===== config.mk =====
export PLATFORM = ihp-sg13g2
export DESIGN_NAME = perceptron_mc_flat
export DESIGN_NICKNAME = d
export VERILOG_FILES = /design/src/rtl/perceptron_pkg.sv /design/src/rtl/perceptron_if.sv /design/src/rtl/perceptron_mac.sv /design/src/rtl/perceptron_mc.sv /design/src/flat_wrapper.sv
export SDC_FILE = /design/constraint.sdc
export NUM_CORES = 1
export LEC_CHECK = 0
export ABC_AREA = 1
export ABC_CLOCK_PERIOD_IN_PS = 5100
export BUFFER_PORTS_ARGS = -buffer_cell sg13g2_buf_4
export CORE_UTILIZATION = 50
export CTS_CLUSTER_SIZE = 6
export DETAILED_ROUTE_END_ITERATION = 8
export PLACE_DENSITY = 0.76
export SLEW_MARGIN = 30
export SYNTH_ARGS = -nofsm -noshare
export SYNTH_HDL_FRONTEND = slang
export SYNTH_HIERARCHICAL = 1
export SYNTH_SLANG_ARGS = --single-unit

===== constraint.sdc =====
create_clock -name clk -period 5.1 [get_ports clk]
set_input_delay 1.275 -clock clk [delete_from_list [all_inputs] [get_ports clk]]
set_output_delay 1.275 -clock clk [all_outputs]
set_load 0.05 [all_outputs]

===== src/rtl/perceptron_pkg.sv =====
// perceptron_pkg: shared FSM state type and width helpers for the multi-class perceptron
package perceptron_pkg;
  typedef enum logic [1:0] {IDLE, MAC, DONE} state_t;
  function automatic int acc_w(int in_w, int w_w, int n_in);
    return in_w + w_w + $clog2(n_in + 1) + 1;
  endfunction
  function automatic int bias_idx(int n_in);
    return n_in;
  endfunction
endpackage


===== src/rtl/perceptron_if.sv =====
// perceptron_if: weight-write, feature-in and result-out handshakes; slave = perceptron, master = driver
interface perceptron_if import perceptron_pkg::*; #(
  parameter int N_IN = 2,
  parameter int IN_W = 4,
  parameter int W_W = 4,
  parameter int N_CLASS = 10
);
  localparam int CLS_W = $clog2(N_CLASS);
  localparam int IDX_W = $clog2(N_IN + 1);
  localparam int ACC_W = acc_w(IN_W, W_W, N_IN);
  logic wr_en;
  logic [CLS_W-1:0] wr_class;
  logic [IDX_W-1:0] wr_idx;
  logic [W_W-1:0] wr_data;
  logic wr_ready;
  logic in_valid;
  logic in_ready;
  logic [N_IN*IN_W-1:0] in_feat;
  logic out_valid;
  logic out_ready;
  logic [CLS_W-1:0] out_class;
  logic [ACC_W-1:0] out_score;
  logic busy;
  modport slave (
    input wr_en, wr_class, wr_idx, wr_data, in_valid, in_feat, out_ready,
    output wr_ready, in_ready, out_valid, out_class, out_score, busy
  );
  modport master (
    output wr_en, wr_class, wr_idx, wr_data, in_valid, in_feat, out_ready,
    input wr_ready, in_ready, out_valid, out_class, out_score, busy
  );
endinterface


===== src/rtl/perceptron_mac.sv =====
// perceptron_mac: one signed MAC step (bias or acc + w*x) and strict-greater score compare; i_first picks bias start
module perceptron_mac #(
  parameter int IN_W = 4,
  parameter int W_W = 4,
  parameter int ACC_W = 11
) (
  input  logic                    i_first,
  input  logic signed [ACC_W-1:0] i_acc,
  input  logic signed [W_W-1:0]   i_bias,
  input  logic signed [W_W-1:0]   i_w,
  input  logic        [IN_W-1:0]  i_x,
  input  logic signed [ACC_W-1:0] i_best,
  output logic signed [ACC_W-1:0] o_sum,
  output logic                    o_gt
);
  logic signed [ACC_W-1:0] w_we, w_xe, w_be;
  assign w_we = ACC_W'(i_w);
  assign w_xe = ACC_W'({1'b0, i_x});
  assign w_be = ACC_W'(i_bias);
  assign o_sum = (i_first ? w_be : i_acc) + w_we * w_xe;
  assign o_gt = o_sum > i_best;
endmodule


===== src/rtl/perceptron_mc.sv =====
// perceptron_mc: sequential multi-class perceptron (weight table, one MAC/cycle, argmax); ports clk, rst, bus (perceptron_if.slave)
module perceptron_mc import perceptron_pkg::*; #(
  parameter int N_IN = 2,
  parameter int IN_W = 4,
  parameter int W_W = 4,
  parameter int N_CLASS = 10
) (
  input logic clk,
  input logic rst,
  perceptron_if.slave bus
);
  localparam int CLS_W = $clog2(N_CLASS);
  localparam int IDX_W = $clog2(N_IN + 1);
  localparam int ACC_W = acc_w(IN_W, W_W, N_IN);
  localparam int BI = bias_idx(N_IN);
  state_t r_state, w_next;
  logic signed [W_W-1:0] r_w [N_CLASS][N_IN+1];
  logic [N_IN*IN_W-1:0] r_x;
  logic [CLS_W-1:0] r_c, r_bc, r_oc;
  logic [IDX_W-1:0] r_i;
  logic signed [ACC_W-1:0] r_acc, r_best, r_os, w_sum;
  logic signed [W_W-1:0] w_wt;
  logic [IN_W-1:0] w_x;
  logic w_gt, w_last, w_take, w_wr, w_acc;
  assign w_acc = r_state == IDLE && bus.in_valid;
  assign w_wr = r_state == IDLE && bus.wr_en && int'(bus.wr_class) < N_CLASS && int'(bus.wr_idx) <= N_IN;
  assign w_last = r_state == MAC && int'(r_i) == N_IN - 1;
  assign w_take = w_last && (r_c == '0 || w_gt);
  always_comb begin
    w_x = '0;
    w_wt = '0;
    for (int k = 0; k < N_IN; k++)
      if (int'(r_i) == k) begin
        w_x = r_x[k*IN_W +: IN_W];
        w_wt = r_w[r_c][k];
      end
  end
  perceptron_mac #(.IN_W(IN_W), .W_W(W_W), .ACC_W(ACC_W)) u_mac (
    .i_first(r_i == '0),
    .i_acc(r_acc),
    .i_bias(r_w[r_c][BI]),
    .i_w(w_wt),
    .i_x(w_x),
    .i_best(r_best),
    .o_sum(w_sum),
    .o_gt(w_gt)
  );
  always_comb begin
    w_next = r_state;
    if (w_acc) w_next = MAC;
    if (w_last && int'(r_c) == N_CLASS - 1) w_next = DONE;
    if (r_state == DONE && bus.out_ready) w_next = IDLE;
  end
  always_ff @(posedge clk or posedge rst)
    if (rst) r_state <= IDLE;
    else r_state <= w_next;
  always_ff @(posedge clk or posedge rst)
    if (rst) begin
      for (int a = 0; a < N_CLASS; a++)
        for (int b = 0; b <= N_IN; b++) r_w[a][b] <= '0;
      r_x <= '0;
      r_c <= '0;
      r_i <= '0;
      r_acc <= '0;
      r_best <= '0;
      r_bc <= '0;
      r_oc <= '0;
      r_os <= '0;
    end else begin
      if (w_wr) r_w[bus.wr_class][bus.wr_idx] <= bus.wr_data;
      if (w_acc) begin
        r_x <= bus.in_feat;
        r_c <= '0;
        r_i <= '0;
      end
      if (r_state == MAC) begin
        r_acc <= w_sum;
        r_i <= w_last ? '0 : r_i + 1'b1;
        if (w_last && w_next != DONE) r_c <= r_c + 1'b1;
        if (w_take) begin
          r_best <= w_sum;
          r_bc <= r_c;
        end
        // output registers load only on the final step so they hold through the next inference
        if (w_next == DONE) begin
          r_oc <= w_take ? r_c : r_bc;
          r_os <= w_take ? w_sum : r_best;
        end
      end
    end
  assign bus.wr_ready = r_state == IDLE;
  assign bus.in_ready = r_state == IDLE;
  assign bus.busy = r_state != IDLE;
  assign bus.out_valid = r_state == DONE;
  assign bus.out_class = r_oc;
  assign bus.out_score = r_os;
endmodule


===== src/flat_wrapper.sv =====
// flat-port wrapper written by rule: the top's interface ports become plain ports
module perceptron_mc_flat import perceptron_pkg::*;
#(
  parameter int N_IN = 2,
  parameter int IN_W = 4,
  parameter int W_W = 4,
  parameter int N_CLASS = 10
)
  (clk, rst, bus_wr_en, bus_wr_class, bus_wr_idx, bus_wr_data, bus_in_valid, bus_in_feat, bus_out_ready, bus_wr_ready, bus_in_ready, bus_out_valid, bus_out_class, bus_out_score, bus_busy);
  perceptron_if #(.N_IN(N_IN), .IN_W(IN_W), .W_W(W_W), .N_CLASS(N_CLASS)) bus_i ();
  input logic clk;
  input logic rst;
  input wire logic [$bits(bus_i.wr_en)-1:0] bus_wr_en;
  input wire logic [$bits(bus_i.wr_class)-1:0] bus_wr_class;
  input wire logic [$bits(bus_i.wr_idx)-1:0] bus_wr_idx;
  input wire logic [$bits(bus_i.wr_data)-1:0] bus_wr_data;
  input wire logic [$bits(bus_i.in_valid)-1:0] bus_in_valid;
  input wire logic [$bits(bus_i.in_feat)-1:0] bus_in_feat;
  input wire logic [$bits(bus_i.out_ready)-1:0] bus_out_ready;
  output wire logic [$bits(bus_i.wr_ready)-1:0] bus_wr_ready;
  output wire logic [$bits(bus_i.in_ready)-1:0] bus_in_ready;
  output wire logic [$bits(bus_i.out_valid)-1:0] bus_out_valid;
  output wire logic [$bits(bus_i.out_class)-1:0] bus_out_class;
  output wire logic [$bits(bus_i.out_score)-1:0] bus_out_score;
  output wire logic [$bits(bus_i.busy)-1:0] bus_busy;
  assign bus_i.wr_en = bus_wr_en;
  assign bus_i.wr_class = bus_wr_class;
  assign bus_i.wr_idx = bus_wr_idx;
  assign bus_i.wr_data = bus_wr_data;
  assign bus_i.in_valid = bus_in_valid;
  assign bus_i.in_feat = bus_in_feat;
  assign bus_i.out_ready = bus_out_ready;
  assign bus_wr_ready = bus_i.wr_ready;
  assign bus_in_ready = bus_i.in_ready;
  assign bus_out_valid = bus_i.out_valid;
  assign bus_out_class = bus_i.out_class;
  assign bus_out_score = bus_i.out_score;
  assign bus_busy = bus_i.busy;
  perceptron_mc #(.N_IN(N_IN), .IN_W(IN_W), .W_W(W_W), .N_CLASS(N_CLASS)) u_core (.clk(clk), .rst(rst), .bus(bus_i));
endmodule

===== ihp-sg13g2_excerpts/config.mk =====
# From ihp-sg13g2/config.mk (excerpt)
# A value set with ?= is a default, which the design's own settings replace.
export DONT_USE_CELLS += \
sg13g2_lgcp_1 \
sg13g2_sighold \
sg13g2_slgcp_1 \
sg13g2_dfrbp_2
export CORE_MARGIN ?= 17.5
export PLACE_DENSITY ?= 0.65
export MIN_ROUTING_LAYER    ?= Metal2
export MAX_ROUTING_LAYER    ?= Metal5

===== ihp-sg13g2_excerpts/tech.lef =====
# From ihp-sg13g2/lef/sg13g2_tech.lef (excerpt)
LAYER Metal2
  TYPE ROUTING ;
  DIRECTION VERTICAL ;
  PITCH 0.48 ;
  WIDTH 0.20 ;
END Metal2
LAYER Metal3
  TYPE ROUTING ;
  DIRECTION HORIZONTAL ;
  PITCH 0.42 ;
  WIDTH 0.20 ;
END Metal3
LAYER Metal4
  TYPE ROUTING ;
  DIRECTION VERTICAL ;
  PITCH 0.48 ;
  WIDTH 0.20 ;
END Metal4
LAYER Metal5
  TYPE ROUTING ;
  DIRECTION HORIZONTAL ;
  PITCH 0.42 ;
  WIDTH 0.20 ;
END Metal5
# From ihp-sg13g2/lef/sg13g2_stdcell.lef (excerpt)
SITE CoreSite
  CLASS CORE ;
  SIZE 0.48 BY 3.78 ;
END CoreSite

===== ihp-sg13g2_excerpts/setRC.tcl =====
# From ihp-sg13g2/setRC.tcl (excerpt)
# Resistance in kohm and capacitance in pF, per um of wire. Final timing uses extracted values instead.
set_layer_rc -layer Metal2 -resistance 2.53519E-03 -capacitance 1.69121E-04
set_layer_rc -layer Metal3 -resistance 1.54329E-03 -capacitance 1.82832E-04
set_layer_rc -layer Metal4 -resistance 6.31424E-04 -capacitance 1.66454E-04
set_layer_rc -layer Metal5 -resistance 6.84051E-04 -capacitance 8.57431E-05
set_wire_rc -signal -resistance 2.07259E-03 -capacitance 1.73072E-04
set_wire_rc -clock -resistance 2.48603E-03 -capacitance 1.44812E-04

===== ihp-sg13g2_excerpts/cells.lib =====
/* Excerpt of the cell library that the flow read, with its values unchanged. Cells: for some kinds
   of gate, the type with the most total area after synthesis of run 1. Some cells of the worst
   setup path after synthesis of run 1 are included. Some of that path's arcs have their delay
   table, with only the index points near the path's slews and loads. Where several tables fit an
   arc's edges, the slowest sets its delay; tables that set no delay on this path are left out. The
   other tables are samples, cut to their first index points. Other cells, attributes and tables are
   omitted. */
/* ihp-sg13g2/lib/sg13g2_stdcell_typ_1p20V_25C.lib */
library (sg13g2_stdcell_typ_1p20V_25C) {
  delay_model : table_lookup;
  capacitive_load_unit (1,pf);
  leakage_power_unit : "1pW";
  time_unit : "1ns";
  voltage_unit : "1V";
  nom_temperature : 25;
  nom_voltage : 1.2;
  operating_conditions (sg13g2_stdcell_typ_1p20V_25C) {
    process : 1;
    temperature : 25;
    voltage : 1.2;
  }
  lu_table_template (TIMING_DELAY_7x7ds1) {
    variable_1 : input_net_transition;
    variable_2 : total_output_net_capacitance;
  }
  power_lut_template (passive_POWER_7x1ds1) {
    variable_1 : input_transition_time;
  }
  cell (sg13g2_a22oi_1) {
    area : 10.8486;
    cell_leakage_power : 138.865;
    pin (Y) {
      direction : "output";
      function : "!((A1*A2)+(B1*B2))";
      timing () {
        related_pin : "A1";
        timing_sense : negative_unate;
        timing_type : combinational;
        when : "(A2 * B1)";
        cell_fall (TIMING_DELAY_7x7ds1) {
          index_1 ("0.0186, 0.0966, 0.174");
          index_2 ("0.001, 0.0234");
          values ( \
            "0.0444888, 0.13967", \
            "0.0760862, 0.181709", \
            "0.0964667, 0.219119" \
          );
        }
      }
    }
    pin (A1) {
      direction : "input";
      capacitance : 0.00310361;
      rise_capacitance : 0.00308057;
      fall_capacitance : 0.00312665;
    }
    pin (A2) {
      direction : "input";
      capacitance : 0.00309569;
      rise_capacitance : 0.00314706;
      fall_capacitance : 0.00304433;
    }
    pin (B1) {
      direction : "input";
      capacitance : 0.00303787;
      rise_capacitance : 0.00317505;
      fall_capacitance : 0.0029007;
    }
    pin (B2) {
      direction : "input";
      capacitance : 0.00301539;
      rise_capacitance : 0.00307879;
      fall_capacitance : 0.002952;
    }
  }
  cell (sg13g2_dfrbpq_1) {
    area : 48.9888;
    cell_leakage_power : 510.516;
    pin (Q) {
      direction : "output";
      function : "IQ";
    }
    pin (CLK) {
      direction : "input";
      capacitance : 0.00276968;
      rise_capacitance : 0.00296935;
      fall_capacitance : 0.00253673;
      internal_power () {
        rise_power (passive_POWER_7x1ds1) {
          index_1 ("0.0186, 0.0966");
          values ( \
            "0.0110468, 0.0106605" \
          );
        }
      }
    }
    pin (D) {
      direction : "input";
      capacitance : 0.00141962;
      rise_capacitance : 0.00140953;
      fall_capacitance : 0.00142972;
    }
    pin (RESET_B) {
      direction : "input";
      capacitance : 0.00508666;
      rise_capacitance : 0.00509659;
      fall_capacitance : 0.00507838;
    }
    ff (IQ,IQN) {
      clear : "RESET_B'";
      clocked_on : "CLK";
      next_state : "D";
    }
  }
  cell (sg13g2_inv_1) {
    area : 5.4432;
    cell_leakage_power : 63.0032;
    pin (Y) {
      direction : "output";
      function : "!(A)";
      timing () {
        related_pin : "A";
        timing_sense : negative_unate;
        timing_type : combinational;
        cell_rise (TIMING_DELAY_7x7ds1) {
          index_1 ("0.0186, 0.0966, 0.174");
          index_2 ("0.001, 0.0234, 0.039");
          values ( \
            "0.0205647, 0.0848969, 0.128137", \
            "0.0398334, 0.127379, 0.172342", \
            "0.0494593, 0.16103, 0.211237" \
          );
        }
      }
    }
    pin (A) {
      direction : "input";
      capacitance : 0.00286745;
      rise_capacitance : 0.0029192;
      fall_capacitance : 0.00281571;
    }
  }
  cell (sg13g2_mux2_1) {
    area : 18.144;
    pin (X) {
      direction : "output";
      function : "(!S*A0)+(S*A1)";
      timing () {
        related_pin : "A1";
        timing_sense : positive_unate;
        timing_type : combinational;
        cell_fall (TIMING_DELAY_7x7ds1) {
          index_1 ("0.0186, 0.0966");
          index_2 ("0.001, 0.0234, 0.039");
          values ( \
            "0.0969935, 0.171768, 0.209285", \
            "0.128675, 0.204437, 0.242149" \
          );
        }
      }
    }
    pin (A0) {
      direction : "input";
      capacitance : 0.00278055;
      rise_capacitance : 0.00282301;
      fall_capacitance : 0.00273808;
    }
    pin (A1) {
      direction : "input";
      capacitance : 0.00288461;
      rise_capacitance : 0.0029269;
      fall_capacitance : 0.00284232;
    }
    pin (S) {
      direction : "input";
      capacitance : 0.00505031;
      rise_capacitance : 0.00509659;
      fall_capacitance : 0.00500403;
    }
  }
  cell (sg13g2_nand2_1) {
    area : 7.2576;
    cell_leakage_power : 81.2456;
    pin (Y) {
      direction : "output";
      function : "!(A*B)";
      timing () {
        related_pin : "B";
        timing_sense : negative_unate;
        timing_type : combinational;
        cell_rise (TIMING_DELAY_7x7ds1) {
          index_1 ("0.0186, 0.0966");
          index_2 ("0.001, 0.0234, 0.039");
          values ( \
            "0.0264791, 0.090237, 0.133536", \
            "0.0522366, 0.133473, 0.178013" \
          );
        }
      }
    }
    pin (A) {
      direction : "input";
      capacitance : 0.00288593;
      rise_capacitance : 0.00292764;
      fall_capacitance : 0.00284422;
    }
    pin (B) {
      direction : "input";
      capacitance : 0.00297812;
      rise_capacitance : 0.00309603;
      fall_capacitance : 0.0028602;
    }
  }
  cell (sg13g2_o21ai_1) {
    area : 9.072;
    cell_leakage_power : 126.64;
    pin (Y) {
      direction : "output";
      function : "!((A1+A2)*B1)";
      timing () {
        related_pin : "A1";
        timing_sense : negative_unate;
        timing_type : combinational;
        cell_fall (TIMING_DELAY_7x7ds1) {
          index_1 ("0.0186, 0.0966");
          index_2 ("0.001, 0.0234, 0.039");
          values ( \
            "0.0463427, 0.141384, 0.206096", \
            "0.0732122, 0.176555, 0.241735" \
          );
        }
      }
    }
    pin (A1) {
      direction : "input";
      capacitance : 0.00337155;
      rise_capacitance : 0.00346418;
      fall_capacitance : 0.00327892;
    }
    pin (A2) {
      direction : "input";
      capacitance : 0.0033406;
      rise_capacitance : 0.00352754;
      fall_capacitance : 0.00315366;
    }
    pin (B1) {
      direction : "input";
      capacitance : 0.00320963;
      rise_capacitance : 0.00329962;
      fall_capacitance : 0.00311964;
    }
  }
}

## Use of the excerpt's cells after synthesis of run 1

Cells by type:

| cell type | count | total area (um^2) |
|---|---|---|
| dfrbpq_1 | 177 | 8671.0 |
| nand2_1 | 299 | 2170.0 |
| o21ai_1 | 121 | 1097.7 |
| a22oi_1 | 61 | 661.8 |
| inv_1 | 81 | 440.9 |
| mux2_1 | 20 | 362.9 |
| other types (24) | 378 | 3741.3 |
| all cells | 1137 | 17145.6 |

## Worst setup path after synthesis of run 1, arc by arc

OpenSTA, ideal clock, no wires.

| launch | value |
|---|---|
| path type | flip-flop to flip-flop |
| launch clock arrival | 0.0000 ns |

Arcs:

| cell type | arc | edges | input transition (ns) | fanout | output load (pF) | cell delay (ns) | output arrival (ns) |
|---|---|---|---|---|---|---|---|
| dfrbpq_1 | CLK -> Q | rise -> rise | 0.0000 | 1 | 0.0039 | 0.1557 | 0.1557 |
| buf_4 | A -> X | rise -> rise | 0.0281 | 7 | 0.0243 | 0.0950 | 0.2507 |
| nand2_1 | B -> Y | rise -> fall | 0.0416 | 3 | 0.0087 | 0.0758 | 0.3265 |
| inv_1 | A -> Y | fall -> rise | 0.0688 | 7 | 0.0200 | 0.1002 | 0.4267 |
| buf_1 | A -> X | rise -> rise | 0.0941 | 10 | 0.0308 | 0.1689 | 0.5955 |
| a22oi_1 | A1 -> Y | rise -> fall | 0.1338 | 1 | 0.0030 | 0.0963 | 0.6918 |
| a21oi_1 | A1 -> Y | fall -> rise | 0.0670 | 1 | 0.0035 | 0.0778 | 0.7696 |
| o21ai_1 | A1 -> Y | rise -> fall | 0.0674 | 1 | 0.0029 | 0.0715 | 0.8411 |
| nand2_1 | B -> Y | fall -> rise | 0.0713 | 3 | 0.0176 | 0.0998 | 0.9409 |
| buf_8 | A -> X | rise -> rise | 0.0909 | 10 | 0.0363 | 0.1049 | 1.0458 |
| nand2_2 | B -> Y | rise -> fall | 0.0345 | 2 | 0.0057 | 0.0489 | 1.0947 |
| nand2_1 | A -> Y | fall -> rise | 0.0357 | 1 | 0.0031 | 0.0338 | 1.1286 |
| [... 10 more ...] | n/a | n/a | n/a | n/a | n/a | n/a | n/a |
| nand2_2 | A -> Y | rise -> fall | 0.0502 | 2 | 0.0083 | 0.0537 | 2.2087 |
| nand2_2 | A -> Y | fall -> rise | 0.0426 | 2 | 0.0086 | 0.0384 | 2.2471 |
| nand3_1 | A -> Y | rise -> fall | 0.0334 | 2 | 0.0084 | 0.0944 | 2.3414 |
| nand2_2 | B -> Y | fall -> rise | 0.1027 | 2 | 0.0086 | 0.0642 | 2.4056 |
| nand2b_2 | B -> Y | rise -> fall | 0.0465 | 2 | 0.0057 | 0.0462 | 2.4518 |
| nand2_1 | B -> Y | fall -> rise | 0.0352 | 1 | 0.0031 | 0.0383 | 2.4901 |
| nand2_1 | B -> Y | rise -> fall | 0.0293 | 1 | 0.0033 | 0.0481 | 2.5382 |
| o21ai_1 | A1 -> Y | fall -> rise | 0.0332 | 2 | 0.0050 | 0.1000 | 2.6382 |
| buf_2 | A -> X | rise -> rise | 0.0866 | 10 | 0.0324 | 0.1374 | 2.7756 |
| buf_4 | A -> X | rise -> rise | 0.0773 | 10 | 0.0353 | 0.1305 | 2.9061 |
| o21ai_1 | A2 -> Y | rise -> fall | 0.0535 | 2 | 0.0043 | 0.0643 | 2.9704 |
| mux2_1 | A1 -> X | fall -> fall | 0.0476 | 1 | 0.0014 | 0.1102 | 3.0806 |

| end of the path | value |
|---|---|
| arrival time | 3.0806 ns |
| required time | 4.9766 ns |
| path slack | 1.8960 ns |

==> results of run 1 <==
[path summary, 6_finish.rpt]
| check | end |
|---|---|
| worst max-delay path | u_core/bus.out_class[0] |
| worst min register to register | u_core/r_i[1] |
| min in group asynchronous | u_core/r_bc[3] |
| worst max register to register | u_core/bus.out_class[0] |
| max in group asynchronous | u_core/r_acc[4] |
| worst min-delay path | u_core/r_i[1] |
[layout by cell type (no fill, tap or decap), drive strengths merged]
master	count
nand3b	2
a22oi	61
xor2	9
nand2b	27
nor2b	10
and2	2
dfrbpq	177
a21o	10
o21ai	121
a21oi	37
nor3	6
nand2	331
nand4	4
xnor2	12
inv	100
mux2	20
nor2	39
nand3	113
buf	178
or2	1
[worst min-delay path: stages, from the launching register on]
cell	delay, ns
sg13g2_dfrbpq_1	0.18
sg13g2_inv_1	0.05
sg13g2_a21oi_1	0.03
[stage by stage]
stage	instances	utilization, %	power (mW)
floorplan	1137	-	2.93
global placement	1196	52.7	3.16
detailed placement	1196	52.7	3.18
CTS	1260	57.4	4.56
global route	1260	57.4	4.74
finish	1260	57.4	4.56
[kinds of logic (layout without fill, tap and decap cells)]
group	Yosys count	in the layout	share of synthesized area [%]
multiplexers	20	20	2.12
flip-flops	177	177	50.6
XOR/XNOR	21	21	1.78
AND/OR/NAND/NOR	535	535	25.6
AO/OA/AOI/OAI	229	229	13.1
buffers and inverters	155	278	6.91
[sequential cells by signal (all words and copies together), names as in the netlist]
register,count
u_core/r_x,8
u_core/r_w,120
u_core/bus.out_score,11
u_core/r_bc,4
u_core/r_acc,11
u_core/r_best,11
u_core/r_c,4
u_core/bus.out_class,4
u_core/r_i,2
u_core/r_state,2
[report_power, final]
group	total, mW	internal, mW	switching [mW]
sequential	2.25	2.17	0.0800
clock	1.39	0.939	0.448
combinational	0.926	0.300	0.626
total	4.56	3.41	1.15
[area by class of cell]
type	count	area, µm²
Sequential cell	177	8670
Fill cell	1782	14300
Clock inverter	15	81.6
Inverter	85	474
Timing Repair Buffer	129	1230
Multi-Input combinational cell	805	7290
Clock buffer	49	1500
[routing by layer]
layer | vias to the layer above | global-route usage, %
Metal5 | - | 0
Metal3 | 221 | 14.6
Metal1 | 4142 | -
Metal4 | 4 | 0.163
Metal2 | 3665 | 21.5
[cell usage after synthesis (all sizes together)]
cell type and n:
xor2 9, buf 70, nor3 6, xnor2 12, a21oi 37, nor2 39, dfrbpq 177, nand3b 2
or2 1, o21ai 121, a21o 10, nand2b 27, nor2b 10, a22oi 61, nand4 4, and2 2
nand3 113, inv 85, nand2 331, mux2 20
==> parameters.txt, run 1 <==
Parameter                              Value

Placed design
  Worst-case setup slack after placement    0.766 ns
  Area after detailed placement    17700 µm²
  Port buffer count    41
  Placer Congestion    0.488
  Half-perimeter wire length after detailed placement    24400 µm

Critical path
  Kind of end point of the critical path    register
  Bufs and invs on worst path    8
  Critical path class    register to register
  CP max FO    8
  Crit path largest cell delay    0.29 ns
  WP data arrival    4.68 ns
  Crit path top cell by count    sg13g2_nand2_1
  Worst-case register-to-register setup slack    0.67 ns
  Setup crit start kind    register
  Data required, critical path    5.35 ns
  Stages on the worst setup path    39
  Critical R2R Launch    u_core/r_c[1]
  R2r worst-path depth    39
  Largest delay contributor family on the critical path    simple AND/OR/NAND/NOR gates
  Slowest CP cell    sg13g2_o21ai_1
  Worst setup path startpoint    u_core/r_c[1]

Global route
  Global-route usage over all layers    8.89%
  Wire length of the first global-routing pass    51100 µm
  Pin count of the biggest net entering global routing    17
  Total grt overflow    0
  Number of antenna violations at the first check in global routing    0
  Vias in the first global route    8011

Routing
  Routed wire length on Metal3    14300 µm
  Wire length per cell after detailed routing    25.3 µm
  Metal2 wire length    16300 µm
  Uppermost routed layer    Metal5
  Detailed-route DRC error count    0
  Routed via count divided by cell count    6.37
  Number of iterations in the first detailed-routing pass    5
  Detail Route Antenna Nets    0
  Wire length after detailed routing    31900 µm
  Initial detailed-routing violation count    433
  WL Metal4    1280 µm
  Total via count in the routed design    8032

Logic synthesis
  Syn_nets    1160
  Synth Register Bits    177
  Library cell with the largest summed area after synthesis    sg13g2_dfrbpq_1
  Number of warnings reported in the yosys synthesis log    5
  Cell count after synthesis    1137
  Area share of the largest cell type after synthesis    50.6%
  Synthesized area divided by synthesized cell count    15.1 µm²
  Leading cell types by total area after synthesis    sg13g2_dfrbpq_1 (51%), sg13g2_nand2_1 (13%), sg13g2_o21ai_1 (6.4%)
  Total standard cell area after synthesis    17100 µm²
  Sequential fraction of the synthesis area    50.6%
  Post-synthesis cell type count    30

Floorplanning
  Standard-cell row count    48
  Die area    48500 µm²
  Number of ports placed on the die boundary    42
  Initial standard-cell utilization of the core    51.1%
  Std-Cell Core Area    33500 µm²
  Taps Inserted    0
  Horizontal die dimension    220 µm
  Die Span Y    220 µm

STA
  Final Critical Period    4.43 ns
  Fmax    226 MHz
  Final Hold Slack    0.287 ns
  Setup violations, final    0
  Worst-Margin Slew    0.432 ns
  Final TNS setup    0 ns
  Slew Limit Headroom    82.8%
  Final worst-path setup slack    0.669 ns
  Setup repair after global routing missed its margin    false
  Fin Clk Skew    0.00656 ns
  Hold violation total from the final report    0
  Fin. max-slew vios    0
  Period utilisation layout    86.9%
  Max-fanout violation count    1

Layout
  Area of all placed cells without fillers    19300 µm²
  Share of final-layout standard cells stronger than drive strength 1    11.3%
  Final-stage net count    1270
  Antenna Diode Count    0
  Area delta synth->final    12.3%

CTS
  Clock transition at the registers of the reported paths    0.03 ns
  Skew-Pair Late Insertion Delay    0.37 ns
  CTS tree    done
  # hold bufs at CTS    0
  Buffer cell driving the clock tree root    sg13g2_buf_8
  Clock net sink count    177
  CTS H-Tree Depth    5
  Longest Clk Path Bufs    3
  Post-cts resize count    0
  TritonCTS buffer count    49
  Post-CTS Repair Setup Buffers    0

Status
  Result of the run    complete, but fails checks
  Failing checks    max-fanout violations

Min path
  Count of cells along the worst hold path    2
  Startpoint of the lowest-slack hold path    u_core/r_i[1]
  Path type of the worst min-delay path    register to register

Run
  Number of violations of the max-capacitance limit    0

Power
  Total power per unit cell area    237 nW/µm²
  Leakage component of the power    1000 nW
  Largest voltage drop on the vdd net    0.00550 V
No activity file was read; power rests on OpenSTA's default activity.
==> run 2, diff against run 1 <==
--- a/config.mk
+++ b/config.mk
@@ -6,7 +6,7 @@
 export NUM_CORES = 1
 export LEC_CHECK = 0
 export ABC_AREA = 1
-export ABC_CLOCK_PERIOD_IN_PS = 5100
+export ABC_CLOCK_PERIOD_IN_PS = 4800
 export BUFFER_PORTS_ARGS = -buffer_cell sg13g2_buf_4
 export CORE_UTILIZATION = 50
 export CTS_CLUSTER_SIZE = 6
==> constraint.sdc (replaced) <==
create_clock -name clk -period 4.8 [get_ports clk]
set_input_delay 1.2 -clock clk [delete_from_list [all_inputs] [get_ports clk]]
set_output_delay 1.2 -clock clk [all_outputs]
set_load 0.05 [all_outputs]
==> parameters.txt, run 2 (synthesis results as in run 1) <==
Parameter                              Value

CTS
  Skew-Pair Late Insertion Delay    0.37 ns
  Post-CTS Repair Setup Buffers    0
  Longest Clk Path Bufs    3
  # hold bufs at CTS    0
  CTS tree    done
  Clock net sink count    177
  Clock transition at the registers of the reported paths    0.03 ns
  Post-cts resize count    0
  CTS H-Tree Depth    5
  Buffer cell driving the clock tree root    sg13g2_buf_8
  TritonCTS buffer count    49

STA
  Final worst-path setup slack    0.493 ns
  Final Hold Slack    0.286 ns
  Setup violations, final    0
  Fmax    232 MHz
  Worst-Margin Slew    0.388 ns
  Setup repair after global routing missed its margin    false
  Fin Clk Skew    0.00652 ns
  Fin. max-slew vios    0
  Period utilisation layout    89.7%
  Final Critical Period    4.31 ns
  Hold violation total from the final report    0
  Slew Limit Headroom    84.5%
  Max-fanout violation count    1
  Final TNS setup    0 ns

Layout
  Area delta synth->final    12.2%
  Register bank with the most flops    u_core/r_w
  Share of final-layout standard cells stronger than drive strength 1    11.4%
  Final core occ    57.4%
  Most common library cell in the layout ignoring fill and taps    sg13g2_nand2_1
  Antenna Diode Count    0
  Leading cell types in the layout, fill and taps excluded    sg13g2_nand2_1 (299), sg13g2_dfrbpq_1 (177), sg13g2_o21ai_1 (121)
  Post-route insts no fill    1258
  Flip-flop count of the largest register, all copies and words added    120
  Area of all placed cells without fillers    19200 µm²
  Final-stage net count    1268

Routing
  Number of iterations in the first detailed-routing pass    5
  Routed wire length on Metal3    14500 µm
  Wire length per cell after detailed routing    25.4 µm
  Detail Route Antenna Nets    0
  Total via count in the routed design    8102
  Detailed-route DRC error count    0
  Initial detailed-routing violation count    552
  Metal2 wire length    15800 µm
  Routed via count divided by cell count    6.44
  WL Metal4    1610 µm
  Wire length after detailed routing    32000 µm

Critical path
  Crit path largest cell delay    0.30 ns
  Setup crit start kind    register
  Kind of end point of the critical path    register
  CP max FO    8
  Crit path top cell by count    sg13g2_nand2_2
  Bufs and invs on worst path    6
  Slowest CP cell    sg13g2_o21ai_1
  Largest delay contributor family on the critical path    simple AND/OR/NAND/NOR gates
  WP data arrival    4.56 ns
  Data required, critical path    5.05 ns
  Critical path class    register to register

Placed design
  Total instance count after detailed placement    1194
  Area after detailed placement    17700 µm²
  Half-perimeter wire length after detailed placement    24300 µm
  Worst-case setup slack after placement    0.540 ns
  Placer Congestion    0.499
  Port buffer count    41

Global route
  Vias in the first global route    8033
  Number of antenna violations at the first check in global routing    0
  Total grt overflow    0
  Wire length of the first global-routing pass    51000 µm
  Pin count of the biggest net entering global routing    17
  Global-route usage over all layers    8.94%

Floorplanning
  Horizontal die dimension    220 µm
  Std-Cell Core Area    33500 µm²
  Die Span Y    220 µm
  Standard-cell row count    48
  Taps Inserted    0
  Number of ports placed on the die boundary    42
  Initial standard-cell utilization of the core    51.1%
  Die area    48500 µm²

Run
  Number of violations of the max-capacitance limit    0

Power
  Combinational share of power    20.4%
  Total internal power    3.62 mW
  Leakage component of the power    1010 nW
  Switching part of the total power    25.4%
  Largest voltage drop on the vdd net    0.00883 V
  Overall Power    4.85 mW
  Clock network fraction of total power    30.4%
  Total power per unit cell area    252 nW/µm²
  Power share of the sequential group    49.2%
  Net switching power    1.23 mW

Status
  Failing checks    max-fanout violations
  Result of the run    complete, but fails checks

Min path
  Path type of the worst min-delay path    register to register
-- run 2: routing by layer --
metal,part of all wire [%],global-route usage (%),up-vias
Metal1,-,-,4139
Metal2,49,21.6,3717
Metal3,45,14.4,240
Metal4,5.0,0.435,6
Metal5,0.16,0,-
-- run 2: cell type report --
class	instances	area (µm²)
clock buffers	49	1500
clock inverters	15	81.6
fillers	1788	14300
inverters	85	474
multi-input cells	805	7290
flip-flops and latches	177	8670
repair buffers	127	1220
-- run 2: path summary, 6_finish.rpt --
check	startpoint	endpoint	slack [ns]	cells past startpoint
worst max-delay path	u_core/r_c[0]	u_core/bus.out_score[1]	0.49	35
worst min-delay path	u_core/r_w[27]	u_core/r_w[27]	0.29	2
worst max register to register	u_core/r_c[0]	u_core/bus.out_score[1]	0.49	35
worst min register to register	u_core/r_w[27]	u_core/r_w[27]	0.29	2
max in group asynchronous	rst	u_core/r_w[26]	2.69	6
min in group asynchronous	rst	u_core/r_w[107]	1.14	2
-- run 2: worst register-to-register path, delay by kind of cell, from the launching register on --
kind / cells / stage delay, ns
AO/OA/AOI/OAI: 6 / 0.76
XOR/XNOR: 4 / 0.60
buffers and inverters: 6 / 0.96
flip-flops: 1 / 0.22
multiplexers: 1 / 0.12
AND/OR/NAND/NOR: 18 / 1.51
-- run 2: power groups by stage --
stage	sequential [mW]	combinational, mW	clock [mW]
finish	2.39	0.989	1.48
global route	2.41	1.09	1.55
CTS	2.39	0.984	1.49
detailed placement	2.41	0.972	0
global placement	2.40	0.956	0
floorplan	2.44	0.678	0
==> run 3, diff against run 2 <==
--- a/config.mk
+++ b/config.mk
@@ -8,10 +8,11 @@
 export ABC_AREA = 1
 export ABC_CLOCK_PERIOD_IN_PS = 4800
 export BUFFER_PORTS_ARGS = -buffer_cell sg13g2_buf_4
-export CORE_UTILIZATION = 50
+export CORE_UTILIZATION = 61
 export CTS_CLUSTER_SIZE = 6
 export DETAILED_ROUTE_END_ITERATION = 8
-export PLACE_DENSITY = 0.76
+export GPL_TIMING_DRIVEN = 0
+export PLACE_DENSITY = 0.89
 export SLEW_MARGIN = 30
 export SYNTH_ARGS = -nofsm -noshare
 export SYNTH_HDL_FRONTEND = slang
==> parameters.txt, run 3 (synthesis results as in run 1) <==
Parameter                              Value

Routing
  Routed via count divided by cell count    6.84
  Number of iterations in the first detailed-routing pass    5
  Detailed-route DRC error count    0
  Wire length after detailed routing    38800 µm
  Wire length per cell after detailed routing    29.4 µm
  Detail Route Antenna Nets    0
  Total via count in the routed design    9028
  Initial detailed-routing violation count    854

Placed design
  Total instance count after detailed placement    1249
  Port buffer count    35
  Worst-case setup slack after placement    -0.0182 ns
  Half-perimeter wire length after detailed placement    27900 µm
  Area after detailed placement    18200 µm²
  Placer Congestion    0.499

Floorplanning
  Number of ports placed on the die boundary    42
  Die Span Y    203 µm
  Standard-cell row count    43
  Taps Inserted    0
  Horizontal die dimension    203 µm
  Std-Cell Core Area    27200 µm²
  Die area    41100 µm²
  Initial standard-cell utilization of the core    63.2%

Layout
  Share of final-layout standard cells stronger than drive strength 1    13.1%
  Area delta synth->final    16.0%
  Register bank with the most flops    u_core/r_w
  Most common library cell in the layout ignoring fill and taps    sg13g2_nand2_1
  Leading cell types in the layout, fill and taps excluded    sg13g2_nand2_1 (297), sg13g2_dfrbpq_1 (177), sg13g2_o21ai_1 (121), sg13g2_buf_1 (121), sg13g2_nand3_1 (113)
  Post-route insts no fill    1319
  Sequential cell area in the final layout    8670 µm²
  Number of fill cells in the layout    1099
  Antenna Diode Count    0
  Area of all placed cells without fillers    19900 µm²
  Flip-flop count of the largest register, all copies and words added    120
  Total area of multi-input combinational cells    7310 µm²
  Final-stage net count    1329

Critical path
  Largest delay contributor family on the critical path    simple AND/OR/NAND/NOR gates
  Bufs and invs on worst path    9
  Crit path largest cell delay    0.24 ns
  CP max FO    8
  Slowest CP cell    sg13g2_buf_1
  Kind of end point of the critical path    register
  Critical path class    register to register
  WP data arrival    4.69 ns
  Setup crit start kind    register
  Crit path top cell by count    sg13g2_nand2_1
  Data required, critical path    5.05 ns

Status
  Result of the run    complete, but fails checks
  Failing checks    max-fanout violations

CTS
  Longest Clk Path Bufs    3
  CTS tree    done
  Clock net sink count    177
  Buffer cell driving the clock tree root    sg13g2_buf_8
  Clock transition at the registers of the reported paths    0.03 ns
  # hold bufs at CTS    0
  CTS H-Tree Depth    5
  TritonCTS buffer count    49
  Skew-Pair Late Insertion Delay    0.37 ns

STA
  Fin Clk Skew    0.00723 ns
  Worst-Margin Slew    0.429 ns
  Final worst-path setup slack    0.361 ns
  Hold violation total from the final report    0
  Period utilisation layout    92.5%
  Final Critical Period    4.44 ns
  Setup repair after global routing missed its margin    false
  Slew Limit Headroom    82.9%
  Max-fanout violation count    1
  Fmax    225 MHz
  Fin. max-slew vios    0
  Setup violations, final    0

Power
  Switching part of the total power    27.2%
  Leakage component of the power    609 nW
  Total internal power    3.68 mW
  Power share of the sequential group    47.2%
  Largest voltage drop on the vdd net    0.00710 V
  Combinational share of power    23.5%
  Total power per unit cell area    254 nW/µm²
  Clock network fraction of total power    29.4%
  Net switching power    1.37 mW
  Overall Power    5.05 mW

Global route
  Vias in the first global route    8637
  Number of antenna violations at the first check in global routing    0
  Wire length of the first global-routing pass    59700 µm
  Pin count of the biggest net entering global routing    17
  Total grt overflow    0
  Global-route usage over all layers    12.6%

Run
  Number of violations of the max-capacitance limit    0

Min path
  Path type of the worst min-delay path    register to register
==> run 3: cell types whose count changed in the layout (fill, tap and decap cells not counted), sizes merged <==
cell and change:
buf +61
==> run 3: tightest hold or removal path, stage by stage (launching register included) <==
cell and delay, ns:
sg13g2_dfrbpq_1 0.17, sg13g2_inv_1 0.05, sg13g2_a21oi_1 0.03
==> run 3: through the flow <==
| stage | setup TNS (ns) | hold slack (ns) | utilization [%] |
|---|---|---|---|
| 4_1_cts | 0 | 0.283 | 72.9 |
| 3_3_place_gp | -113.94 | 0.269 | 65.0 |
| 6_report | 0 | 0.288 | 73.3 |
| 5_1_grt | 0 | 0.298 | 73.3 |
| 3_5_place_dp | -0.0200 | 0.275 | 67.1 |
| 2_1_floorplan | 0 | 0.258 | - |
==> run 3: cell type report <==
class                   count  area share (%)
flip-flops and latches    177            43.6
multi-input cells         805            36.7
clock buffers              49            7.56
repair buffers            118            5.71
plain buffers              70            3.58
inverters                  85            2.41
clock inverters            15           0.410
==> run 3: path summary, 6_finish.rpt <==
check,start,end,slack [ns],cells after the start
setup / recovery,u_core/r_c[1],u_core/bus.out_score[9],0.36,39
hold / removal,u_core/r_i[1],u_core/r_i[1],0.29,2
setup reg to reg,u_core/r_c[1],u_core/bus.out_score[9],0.36,39
hold reg to reg,u_core/r_i[1],u_core/r_i[1],0.29,2
max in group asynchronous,rst,u_core/r_w[26],2.77,6
min in group asynchronous,rst,u_core/bus.out_class[3],1.43,4
==> run 3: routing by layer <==
layer | GRT usage (%) | wire length, µm
Metal4 | 1.42 | 4070
Metal5 | 0.0928 | 154
Metal3 | 19.4 | 16800
Metal2 | 30.7 | 17800
==> run 3: power by group through the flow <==
stage / sequential, mW / combinational [mW] / clock (mW)
after floorplan: 2.44 / 0.678 / 0
after global placement: 2.41 / 0.999 / 0
after detailed placement: 2.40 / 1.11 / 0
after CTS: 2.38 / 1.14 / 1.48
after global routing: 2.39 / 1.28 / 1.54
final: 2.38 / 1.19 / 1.48
==> run 3: timing repair <==
action,CTS,global route
endpoints found under the setup margin,8,30
setup buffers,0,6
gates resized for setup,2,15
pin swaps,0,2
